## config.mk

```make
export PLATFORM = asap7
export DESIGN_NAME = muldiv_seq
export DESIGN_NICKNAME = d
export VERILOG_FILES = /design/src/rtl/muldiv_pkg.sv /design/src/rtl/muldiv_step.sv /design/src/rtl/muldiv_seq.sv
export SDC_FILE = /design/constraint.sdc
export NUM_CORES = 1
export LEC_CHECK = 0
export BUFFER_PORTS_ARGS = -buffer_cell BUFx2_ASAP7_75t_R
export CAP_MARGIN = 15
export CORE_AREA = 1.5 1.5 16.2 31
export CORNER = WC
export CTS_CLUSTER_SIZE = 8
export DETAILED_ROUTE_END_ITERATION = 6
export DIE_AREA = 0 0 17.7 32.5
export GPL_TIMING_DRIVEN = 0
export HOLD_SLACK_MARGIN = 3.0
export PLACE_DENSITY = 0.8
export SLEW_MARGIN = 15
export SYNTH_ARGS = -nofsm -noshare
export SYNTH_HDL_FRONTEND = slang
export SYNTH_SLANG_ARGS = --single-unit
```

## constraint.sdc

```tcl
# times in ps, capacitances in fF
create_clock -name clk -period 1960 [get_ports clk]
set_input_delay 196 -clock clk [delete_from_list [all_inputs] [get_ports clk]]
set_output_delay 196 -clock clk [all_outputs]
set_load 5 [all_outputs]
```

## src/rtl/muldiv_pkg.sv

```systemverilog
// muldiv_pkg: shared op/state encodings and ALUControl codes for the iterative mul/div unit.
package muldiv_pkg;
   typedef enum logic [1:0] {OP_UMUL = 2'b00, OP_SMUL = 2'b01, OP_UDIV = 2'b10} op_t;
   typedef enum logic [1:0] {IDLE, RUN, DONE} state_t;
   localparam logic [3:0] ALU_UMUL = 4'b1000;
   localparam logic [3:0] ALU_SMUL = 4'b1001;
   localparam logic [3:0] ALU_DIV  = 4'b1010;
   function automatic op_t decode_op(input logic [1:0] op);
      return (op == 2'b11) ? OP_UMUL : op_t'(op);
   endfunction
endpackage

```

## src/rtl/muldiv_step.sv

```systemverilog
// muldiv_step: one combinational shift-add (mul) or restoring shift-subtract (div) iteration.
module muldiv_step #(
   parameter int WIDTH = 32
) (
   input  logic             i_div,
   input  logic [WIDTH-1:0] i_hi,
   input  logic [WIDTH-1:0] i_lo,
   input  logic [WIDTH-1:0] i_d,
   output logic [WIDTH-1:0] o_hi,
   output logic [WIDTH-1:0] o_lo
);
   logic [WIDTH:0] w_sum, w_rem, w_diff;
   always_comb begin
      w_sum  = {1'b0, i_hi} + (i_lo[0] ? {1'b0, i_d} : '0);
      w_rem  = {i_hi, i_lo[WIDTH-1]};
      w_diff = w_rem - {1'b0, i_d};
      // on borrow the shifted remainder is below the divisor, so its top bit is zero
      o_hi   = i_div ? (w_diff[WIDTH] ? w_rem[WIDTH-1:0] : w_diff[WIDTH-1:0]) : w_sum[WIDTH:1];
      o_lo   = i_div ? {i_lo[WIDTH-2:0], ~w_diff[WIDTH]} : {w_sum[0], i_lo[WIDTH-1:1]};
   end
endmodule

```

## src/rtl/muldiv_seq.sv

```systemverilog
// muldiv_seq: start/busy/done sequencer running WIDTH mul or div steps, with SMUL sign fix-up
// and a short-circuit for divide-by-zero.
module muldiv_seq import muldiv_pkg::*; #(
   parameter int WIDTH = 32
) (
   input  logic             clk,
   input  logic             reset,
   input  logic             start,
   input  logic [1:0]       op,
   input  logic [WIDTH-1:0] a,
   input  logic [WIDTH-1:0] b,
   output logic             busy,
   output logic             done,
   output logic [WIDTH-1:0] result_lo,
   output logic [WIDTH-1:0] result_hi,
   output logic             div_zero
);
   localparam int CW = $clog2(WIDTH);
   state_t           r_state, w_next;
   op_t              r_op, w_op;
   logic [CW-1:0]    r_cnt;
   logic [WIDTH-1:0] r_hi, r_lo, r_d, w_hi, w_lo, w_mag_a, w_mag_b;
   logic             r_neg, r_dz, w_accept, w_last, w_dz, w_div;
   logic [2*WIDTH-1:0] w_prod;
   assign w_op      = decode_op(op);
   assign w_div     = r_op == OP_UDIV;
   assign w_accept  = start && r_state != RUN;
   assign w_last    = r_cnt == CW'(WIDTH - 1);
   assign w_dz      = w_div && r_d == '0;
   assign w_mag_a   = (w_op == OP_SMUL && a[WIDTH-1]) ? -a : a;
   assign w_mag_b   = (w_op == OP_SMUL && b[WIDTH-1]) ? -b : b;
   assign w_prod    = (r_neg && w_last) ? -{w_hi, w_lo} : {w_hi, w_lo};
   assign result_lo = r_lo;
   assign result_hi = r_hi;
   assign div_zero  = r_dz;
   muldiv_step #(.WIDTH(WIDTH)) u_step (
      .i_div(w_div), .i_hi(r_hi), .i_lo(r_lo), .i_d(r_d), .o_hi(w_hi), .o_lo(w_lo)
   );
   always_ff @(posedge clk or posedge reset) begin
      if (reset) r_state <= IDLE;
      else r_state <= w_next;
   end
   always_comb begin
      w_next = r_state;
      busy   = r_state == RUN;
      done   = r_state == DONE;
      if (r_state == RUN) w_next = (w_last || w_dz) ? DONE : RUN;
      else w_next = w_accept ? RUN : IDLE;
   end
   // mul: lo holds the multiplier, d the multiplicand; div: lo holds the dividend, d the divisor
   always_ff @(posedge clk or posedge reset) begin
      if (reset) begin
         r_op  <= OP_UMUL;
         r_cnt <= '0;
         r_hi  <= '0;
         r_lo  <= '0;
         r_d   <= '0;
         r_neg <= 1'b0;
         r_dz  <= 1'b0;
      end else if (w_accept) begin
         r_op  <= w_op;
         r_cnt <= '0;
         r_hi  <= '0;
         r_lo  <= (w_op == OP_UDIV) ? a : w_mag_b;
         r_d   <= (w_op == OP_UDIV) ? b : w_mag_a;
         r_neg <= w_op == OP_SMUL && (a[WIDTH-1] ^ b[WIDTH-1]);
         r_dz  <= 1'b0;
      end else if (r_state == RUN) begin
         r_cnt <= r_cnt + 1'b1;
         if (w_dz) begin
            r_lo <= '1;
            r_hi <= r_lo;
            r_dz <= 1'b1;
         end else begin
            {r_hi, r_lo} <= w_prod;
         end
      end
   end
endmodule

```

==> results of run 1 <==
## cell usage after synthesis, drive strengths merged, types with 46 or more instances
cell / number
OR3: 119
OA21: 114
DFFASRHQN: 107
OA211: 71
AND3: 157
XOR2: 46
OR2: 48
AO32: 51
NAND2: 137
NOR2: 87
XNOR2: 192
AND2: 132
OR4: 46
INV: 135
BUF: 182
AO21: 194
## per-stage QoR
stage / hold WS, ps / utilization [%]
6_report: 85.6 / 65.2
3_5_place_dp: 86.9 / 64.4
5_1_grt: 87.7 / 65.2
4_1_cts: 86.6 / 65.2
2_1_floorplan: 81.7 / -
3_3_place_gp: 87.0 / 64.2
## layout make-up
class                   count  area [um^2]
multi-input cells        1746          194
well taps                 216         6.30
fillers                  2447          149
repair buffers            137         10.7
inverters                 135         5.96
clock buffers               9         1.57
plain buffers             182         13.5
tie cells                 107         4.68
flip-flops and latches    107         40.6
clock inverters             7         1.74
## state kept, by name (all words and copies together), names as in the netlist
register,count
r_d,32
result_lo,32
result_hi,32
div_zero,1
r_state,2
r_op,2
r_neg,1
r_cnt,5
## cell usage in the layout, fill, tap and decap left out, types with 21 or more instances in the layout
| master | count |
|---|---|
| XOR2x2 | 46 |
| AND5x1 | 22 |
| AO21x1 | 194 |
| XNOR2x2 | 191 |
| AND4x1 | 33 |
| AOI21x1 | 45 |
| BUFx2 | 308 |
| OR3x1 | 119 |
| AO32x1 | 51 |
| OA21x2 | 114 |
| INVx1 | 133 |
| OR2x2 | 48 |
| OAI21x1 | 40 |
| AO22x1 | 21 |
| NAND2x1 | 137 |
| MAJx2 | 25 |
| OA211x2 | 71 |
| AND2x2 | 132 |
| OR5x1 | 24 |
| TIEHIx1 | 107 |
| DFFASRHQNx1 | 107 |
| AO221x1 | 39 |
| NOR3x1 | 21 |
| NOR2x1 | 87 |
| OR4x1 | 42 |
| AND3x1 | 157 |
## power groups by stage
stage | logic [W] | registers, W | clock network (W)
after floorplan | 0.000825 | 0.000110 | 0
after global placement | 0.000977 | 0.000115 | 0
after detailed placement | 0.000985 | 0.000115 | 0
after CTS | 0.000990 | 0.000113 | 0.0000381
after global routing | 0.00103 | 0.000115 | 0.0000396
final | 0.00101 | 0.000114 | 0.0000387
## worst max-delay path by stage
stage                    endpoint
global placement    result_hi[25]
finish              result_hi[25]
floorplan           result_hi[30]
detailed placement  result_hi[25]
global route        result_hi[25]
CTS                 result_hi[25]
## critical path, stage by stage, from the launching register on
cell and delay (ps):
DFFASRHQNx1 88, BUFx2 57, BUFx2 68, BUFx2 72
BUFx2 80, BUFx2 85, BUFx2 85, OR2x2 56
FAx1 51, INVx1 41, AO21x1 38, AO221x1 58
AO21x1 55, AO21x1 56, AO21x1 59, NAND2x1 51
AND3x1 46, OR4x1 36, AND5x1 93, AND5x1 88
AO21x1 39, XNOR2x2 35, AO21x1 35
## metal layers
layer | share of wire (%) | routed length, um | track usage [%]
M7 | 0.59 | 54 | 0.926
M6 | 0.066 | 6 | 0.107
M5 | 11 | 970 | 11.9
M4 | 12 | 1130 | 4.07
M3 | 54 | 4910 | 42.4
M2 | 23 | 2090 | 28.9
## logic make-up (layout without fill, tap and decap cells)
family                   Yosys count  count (layout)  share of synthesized area [%]
AND/OR/NAND/NOR                  838             838                           30.8
other                              1             107                         0.0172
buffers and inverters            317             470                           7.64
XOR/XNOR                         238             238                           15.0
AO/OA/AOI/OAI                    643             643                           29.2
flip-flops                       107             107                           16.0
adder cells (fa/ha/maj)           27              27                           1.45
==> run metrics, run 1 <==
Reg-to-Reg Start=result_lo[0]; final setup violation count=0; mean number of vias per cell=9.07; Remaining Overflow, GRT=0; synthesized flop and latch total=107; Worst EP arrival=1490 ps; IO Count=~140; Detail Route Antenna Nets=0; FF-to-FF End=result_hi[25]; Int Pwr=roughly 0.00057 W; Worst EP required=2019 ps; Post-Place Worst Slack=554 ps; Max Fclk=approximately 700 MHz; Die ar.=around 580 um^2; WHS Path Cells=1; DR iter-0 viols=579; final wirelength=9160 um; R2R setup slack=529 ps; VDD IR max=1.51 mV; clock sink count=around 110; Post-CTS Hold Fix Bufs=0; Core ar.=428 um^2; Clock Skew=8.56 ps; switching fraction of total power=about half; Core Rows=108; Synth async-reset ratio=100%; post_cts resized=0; Non-Filler Instances=2,646; path category of the worst min-delay check=flop to flop; maxcap violations=0; Pins Over Slew Limit=0; htree depth=3; TritonCTS clock tree=built; drt first pass iters=5; clock slew seen by the registers of the worst setup and hold paths=34 ps; CP Capture Type=flop; Hold Path Sink=div_zero; Remaining DRCs=0; final worst slack=between 500 and 600 ps; Seq pwr share=between 9 and 10%; root buf cell=BUFx8; Critical Path Fanout Max=10; first-pass GRT wire length=12,800 um; CP startpoint=result_lo[0]; setup TNS=0 ps; clock tree buffer depth=2; P per Cell Area=about 4200 nW/um^2; Register-to-Register Path Depth=22; Skew-Pair Late Insertion Delay=91 ps; share of the synthesized area in the top cell type=between 10% and 20%; Post-CTS Setup Repair Bufs=0; GPL Wtd Cong=roughly 0.68; share of post-route cells with drive strength above 1=41.9%; Sw Pwr=0.000590 W; Die W=around 18 um; worst hold start=div_zero; fin area=279 um^2; Yosys cell types=between 40 and 50; die height=32.5 um; GRT Util Overall=18.2%; maximum number of pins on one net before global-route repair=31; Syn. warnings=1; Placement Cell Area=276 um^2; largest cells by area after synthesis=DFFASRHQNx1 (16%), XNOR2x2 (12%), AO21x1 (6.7%); RSZ-0062 raised after global routing=false; Tot Pwr=0.00116 W; HPWL after detailed placement=7690 um; Avg Cell Area, Syn=around 0.12 um^2; sequential element share of the synthesized area=16.0%; Leak=slightly below 3000 nW; Initial Util=59.4%; Critical Path Start Type=flop; post-route minimum period=1431 ps; DR vias=24,000; Ant. Diodes=0; combinational power share=86.9%; vias in the first global route=between 20,000 and 25,000; Syn-to-layout area delta=9.84%; Mapped Cells=2,171; status=complete, no violations; placed insts=2,630; clock share of power=3.3%; Synth Flop Type=DFFASRHQNx1; CTS Buf Count=9; CP Class=flop to flop; Yosys top cell by area=DFFASRHQNx1; Rel. slew slack=44.9%; synthesized cell area=254 um^2; WL per Instance=3.46 um; Final Cycle Share=73.0%; Buffers on Ports=~130; NumNets Final=2,496; Fin. Hold Viols=0; worst slew pin tran=176 ps
No activity file was read; power rests on OpenSTA's default activity.
==> run 2: changes to the inputs <==
--- a/config.mk
+++ b/config.mk
@@ -7,11 +7,11 @@
 export LEC_CHECK = 0
 export BUFFER_PORTS_ARGS = -buffer_cell BUFx2_ASAP7_75t_R
 export CAP_MARGIN = 15
-export CORE_AREA = 1.5 1.5 16.2 31
+export CORE_AREA = 1.5 1.5 16.6 31.7
 export CORNER = WC
 export CTS_CLUSTER_SIZE = 8
 export DETAILED_ROUTE_END_ITERATION = 6
-export DIE_AREA = 0 0 17.7 32.5
+export DIE_AREA = 0 0 18.1 33.2
 export GPL_TIMING_DRIVEN = 0
 export HOLD_SLACK_MARGIN = 3.0
 export PLACE_DENSITY = 0.8
==> constraint.sdc (replaced) <==
# times in ps, capacitances in fF
create_clock -name clk -period 1150 [get_ports clk]
set_input_delay 115 -clock clk [delete_from_list [all_inputs] [get_ports clk]]
set_output_delay 115 -clock clk [all_outputs]
set_load 5 [all_outputs]
==> run metrics, run 2 (synthesis gave the netlist of run 1 again) <==
drt first pass iters=6; Pins Over Slew Limit=0; Reg-to-Reg Start=result_lo[0]; Fin. Hold Viols=0; Syn-to-layout area delta=10.7%; M4 Usage GRT=between 3 and 4%; worst slew pin tran=173 ps; Core ar.=452 um^2; crit path cell chain=BUFx4f > BUFx12f > OR3x1 > FAx1 > INVx1 > AO21x1 > AO221x1 > AO21x1 > AO21x1 > AO21x1 > NAND2x1 > AO21x1 > AO221x1 > NAND2x1 > OR3x1 > OR4x1 > OR3x1 > AO32x1 > BUFx2; GRT busiest layer=M3; CP Class=flop to flop; Die W=roughly 18 um; CP Capture Type=flop; critical path's most frequent cell=AO21x1; commonest cells after routing, fill and taps aside=BUFx2 (305), AO21x1 (194), XNOR2x2 (191); Rel. slew slack=around 46%; P per Cell Area=7140 nW/um^2; GRT Util Overall=between 10% and 20%; htree depth=3; CTS Buf Count=9; post-route minimum period=1134 ps; Remaining DRCs=0; DR vias=24,000; CP bufs+invs=4; root buf cell=BUFx8; Final Cycle Share=98.6%; Worst EP arrival=1219 ps; DR iter-0 viols=569; Initial Util=56.3%; Remaining Overflow, GRT=0; Critical Path Start Type=flop; final setup violation count=0; share of post-route cells with drive strength above 1=41.9%; final wirelength=roughly 9200 um; maxcap violations=0; Critical Path Fanout Max=28; critical path depth=19; Max Fclk=between 800 and 900 MHz; clock sink count=107; mean number of vias per cell=around 9.0; Leak=3010 nW; GPL Wtd Cong=between 0.6 and 0.7; Crit path max-delay family=compound AO/OA/AOI/OAI gates; VDD IR max=2.49 mV; Register-to-Register Path Depth=19; Critical Path Max Stage Delay=90 ps; HPWL after detailed placement=7760 um; Util after Layout=62.3%; Die ar.=around 600 um^2; Post-CTS Hold Fix Bufs=0; WL M3=4840 um; clock tree buffer depth=2; GRT M3 Usage=approximately two fifths; IO Count=136; M4 WL=1120 um; Ant. Diodes=0; Tot Pwr=0.00201 W; vias in the first global route=about 21,000; first-pass GRT wire length=12,700 um; die height=33.2 um; Skew-Pair Late Insertion Delay=96 ps; M2 global-route usage=27.9%; clock slew seen by the registers of the worst setup and hold paths=roughly 23 ps; Buffers on Ports=~130; NumNets Final=2,497; path category of the worst min-delay check=primary input to asynchronous set/reset pin; maximum number of pins on one net before global-route repair=34; Core Rows=~110; RSZ-0062 raised after global routing=false; M2 wire length=2090 um; TritonCTS clock tree=built; CP max-delay cell=DFFASRHQNx1; commonest non-fill, non-tap cell in the layout=BUFx2; status=complete, no violations; WL per Instance=approximately 3.5 um; CP startpoint=result_lo[0]; Worst EP required=between 1000 and 1500 ps; Clock Skew=9.54 ps; Detail Route Antenna Nets=0
run 2: cell count changes in the layout (fill, tap and decap cells not counted), moves of 2 or more:
cell / before / now
BUFx16f: 3 / 11
BUFx8: 9 / 1
BUFx2: 308 / 305
CKINVDCx6p67: 0 / 2
run 2: final cells by class:
| cell class | instances | area (um^2) |
|---|---|---|
| Inverter | 135 | 5.96 |
| Fill cell | 2554 | 170 |
| Tie cell | 107 | 4.68 |
| Tap cell | 222 | 6.47 |
| Clock buffer | 9 | 2.74 |
| Clock inverter | 7 | 1.88 |
| Sequential cell | 107 | 40.6 |
| Buffer | 178 | 13.4 |
| Timing Repair Buffer | 142 | 11.2 |
| Multi-Input combinational cell | 1746 | 194 |
run 2: where the power goes:
group	leakage [nW]	total [W]	internal (W)	switching, W
clock network	76.1	0.0000865	0.0000439	0.0000425
logic	2670	0.00173	0.000800	0.000924
registers	267	0.000195	0.000153	0.0000421
total	3010	0.00201	0.000997	0.00101
run 2: per-layer routing:
metal / part of all wire [%] / vias up
M1: - / 8242
M2: 23 / 12800
M3: 53 / 2352
M4: 12 / 550
M5: 12 / 6
M6: 0 / 6
M7: 0.43 / -
run 2: path summary, 6_finish.rpt:
check	slack [ps]	to
max	16	result_hi[30]
min	39	result_lo[6]
max reg2reg	16	result_hi[30]
min reg2reg	88	div_zero
max in group asynchronous	950	r_d[26]
min in group clk	73	r_d[31]
run 2: what timing repair did:
| action | CTS | global route |
|---|---|---|
| endpoints found under the setup margin | 26 | 5 |
| hold endpoints to repair | 0 | 0 |
| resized for setup | 5 | 3 |
| pin swaps | 0 | 3 |
| setup buffers | 0 | 5 |
run 2: per-stage QoR:
step | cells | area [um^2] | setup WS (ps) | hold WS [ps] | setup TNS (ps)
floorplan | 2277 | 259 | 7.04 | 81.7 | 0
global placement | 2633 | 275 | -182 | 87.0 | -2934
detailed placement | 2636 | 276 | -192 | 89.1 | -3153
CTS | 2648 | 281 | 17.0 | 34.9 | 0
global route | 2653 | 281 | 3.55 | 37.7 | 0
finish | 2653 | 281 | 15.9 | 39.1 | 0
run 2: worst reg2reg max path, stage delays in order (launching register included):
cell and delay (ps):
DFFASRHQNx1 90, BUFx4f 59, BUFx12f 79, OR3x1 96
FAx1 51, INVx1 41, AO21x1 38, AO221x1 58
AO21x1 56, AO21x1 55, AO21x1 60, NAND2x1 47
AO21x1 44, AO221x1 61, NAND2x1 37, OR3x1 53
OR4x1 67, OR3x1 47, AO32x1 51, BUFx2 33
==> run 3: changes to the inputs <==
--- a/config.mk
+++ b/config.mk
@@ -13,7 +13,6 @@
 export DETAILED_ROUTE_END_ITERATION = 6
 export DIE_AREA = 0 0 18.1 33.2
 export GPL_TIMING_DRIVEN = 0
-export HOLD_SLACK_MARGIN = 3.0
 export PLACE_DENSITY = 0.8
 export SLEW_MARGIN = 15
 export SYNTH_ARGS = -nofsm -noshare
==> constraint.sdc (replaced) <==
# times in ps, capacitances in fF
create_clock -name clk -period 1150 [get_ports clk]
set_input_delay 57.5 -clock clk [delete_from_list [all_inputs] [get_ports clk]]
set_output_delay 57.5 -clock clk [all_outputs]
set_load 5 [all_outputs]
==> run metrics, run 3 (synthesis gave the netlist of run 1 again) <==
status=complete, no violations; CP Capture Type=flop; Pins Over Slew Limit=0; Register-to-Register Path Depth=19; first-pass GRT wire length=12,700 um; die height=33.2 um; Sw Pwr=0.00101 W; clock share of power=4.3%; clock tree buffer depth=2; Fin. Hold Viols=0; final wirelength=9160 um; M2 wire length=2090 um; Final Cycle Share=98.2%; Int Pwr=0.000997 W; HPWL after detailed placement=7760 um; mean number of vias per cell=9.02; Critical Path Max Stage Delay=90 ps; root buf cell=BUFx8; post-route minimum period=1129 ps; setup TNS=0 ps; switching fraction of total power=50.2%; Skew-Pair Late Insertion Delay=96 ps; Die W=18.1 um; Critical Path Start Type=flop; worst slew pin tran=180 ps; Max Fclk=886 MHz; IO Count=between 100 and 150; Core Rows=111; htree depth=3; crit path cell chain=BUFx4f > BUFx12f > OR3x1 > FAx1 > INVx1 > AO21x1 > AO221x1 > AO21x1 > AO21x1 > AO21x1 > NAND2x1 > BUFx3 > NOR3x1 > OR4x1 > AND5x2 > AND4x1 > OA211x2 > XOR2x2 > AO21x1; vias in the first global route=21,400; critical path's most frequent cell=AO21x1; Clock Skew=9.91 ps; GRT Util Overall=17.6%; P per Cell Area=7140 nW/um^2; GPL Wtd Cong=0.686; M4 WL=around 1100 um; final setup violation count=0; Critical Path Fanout Max=28; CTS Buf Count=9; Initial Util=between 50% and 60%; drt first pass iters=4; Remaining DRCs=0; WL M3=4870 um; Ant. Diodes=0; Worst EP required=1209 ps; Seq pwr share=9.7%; top sig layer=M7; path category of the worst min-delay check=primary input to asynchronous set/reset pin; WL per Instance=about 3.5 um; Syn-to-layout area delta=10.7%; RSZ-0062 raised after global routing=false; DR iter-0 viols=572; TritonCTS clock tree=built; commonest non-fill, non-tap cell in the layout=BUFx2; Core ar.=~450 um^2; combinational power share=85.9%; Buffers on Ports=approximately 130; Rel. slew slack=approximately 44%; Remaining Overflow, GRT=0; Leak=3010 nW; DR vias=23,900; Die ar.=~600 um^2; VDD IR max=2.48 mV; maxcap violations=0; CP max-delay cell=DFFASRHQNx1; Worst EP arrival=1188 ps; Detail Route Antenna Nets=0; Tot Pwr=0.00201 W; CP Class=flop to flop; NumNets Final=2,498; commonest cells after routing, fill and taps aside=BUFx2 (306), AO21x1 (194), XNOR2x2 (191); maximum number of pins on one net before global-route repair=34; share of post-route cells with drive strength above 1=41.9%; clock sink count=roughly 110; clock slew seen by the registers of the worst setup and hold paths=22 ps
==> run 3: cell count changes in the layout (fill, tap and decap cells not counted), sizes merged <==
cell,delta
BUF,+1
==> run 3: final timing paths <==
check	to	slack (ps)	from
max reg2reg	result_hi[28]	21	result_lo[0]
min	result_lo[6]	8	reset
max in group asynchronous	r_d[26]	977	reset
min reg2reg	div_zero	88	div_zero
max	result_hi[28]	21	result_lo[0]
min in group clk	r_d[31]	17	a[30]
==> run 3: per-stage QoR <==
step                      hold WS, ps  util [%]  std cells  setup WS [ps]  area (um^2)
after floorplan                  77.5         -       2277           7.04          259
after global placement           87.0      60.9       2633           -182          275
after detailed placement         87.3      61.2       2636           -192          276
after CTS                        3.83      62.1       2649           17.0          281
after global routing             7.11      62.3       2654           3.55          281
final                            7.83      62.3       2654           21.2          281
==> run 3: routing by layer <==
layer	GRT usage (%)	up-vias
M7	0.630	-
M6	0.0105	4
M3	39.9	2299
M4	3.81	557
M5	12.9	6
M1	-	8244
M2	27.9	12800
==> run 3: power by group through the flow <==
stage          registers, W  clock network (W)  logic, W
4_1_cts            0.000194          0.0000859   0.00168
2_1_floorplan      0.000188                  0   0.00140
3_5_place_dp       0.000196                  0   0.00168
6_report           0.000196          0.0000868   0.00173
3_3_place_gp       0.000196                  0   0.00166
5_1_grt            0.000197          0.0000887   0.00176
==> run 3: cell type report <==
class,instances,area [um^2]
Buffer,178,13.4
Clock buffer,9,2.74
Clock inverter,7,1.88
Fill cell,2556,170
Inverter,135,5.96
Multi-Input combinational cell,1746,194
Sequential cell,107,40.6
Tap cell,222,6.47
Tie cell,107,4.68
Timing Repair Buffer,143,11.3
==> run 3: timing repair <==
action                                  CTS  global route
hold buffers                              1             0
pin swaps                                 0             3
cloned                                    0             0
setup buffers                             0             5
endpoints found under the hold margin    20             0
resized for setup                         5             3
endpoints found under the setup margin   26             5
==> run 3: worst max-delay path, delay by kind of cell, from the launching register on <==
| family | cells | cell delay, ps |
|---|---|---|
| AO/OA/AOI/OAI | 7 | 352 |
| AND/OR/NAND/NOR | 6 | 306 |
| buffers and inverters | 4 | 193 |
| flip-flops | 1 | 90 |
| XOR/XNOR | 1 | 52 |
| adder cells (fa/ha/maj) | 1 | 51 |
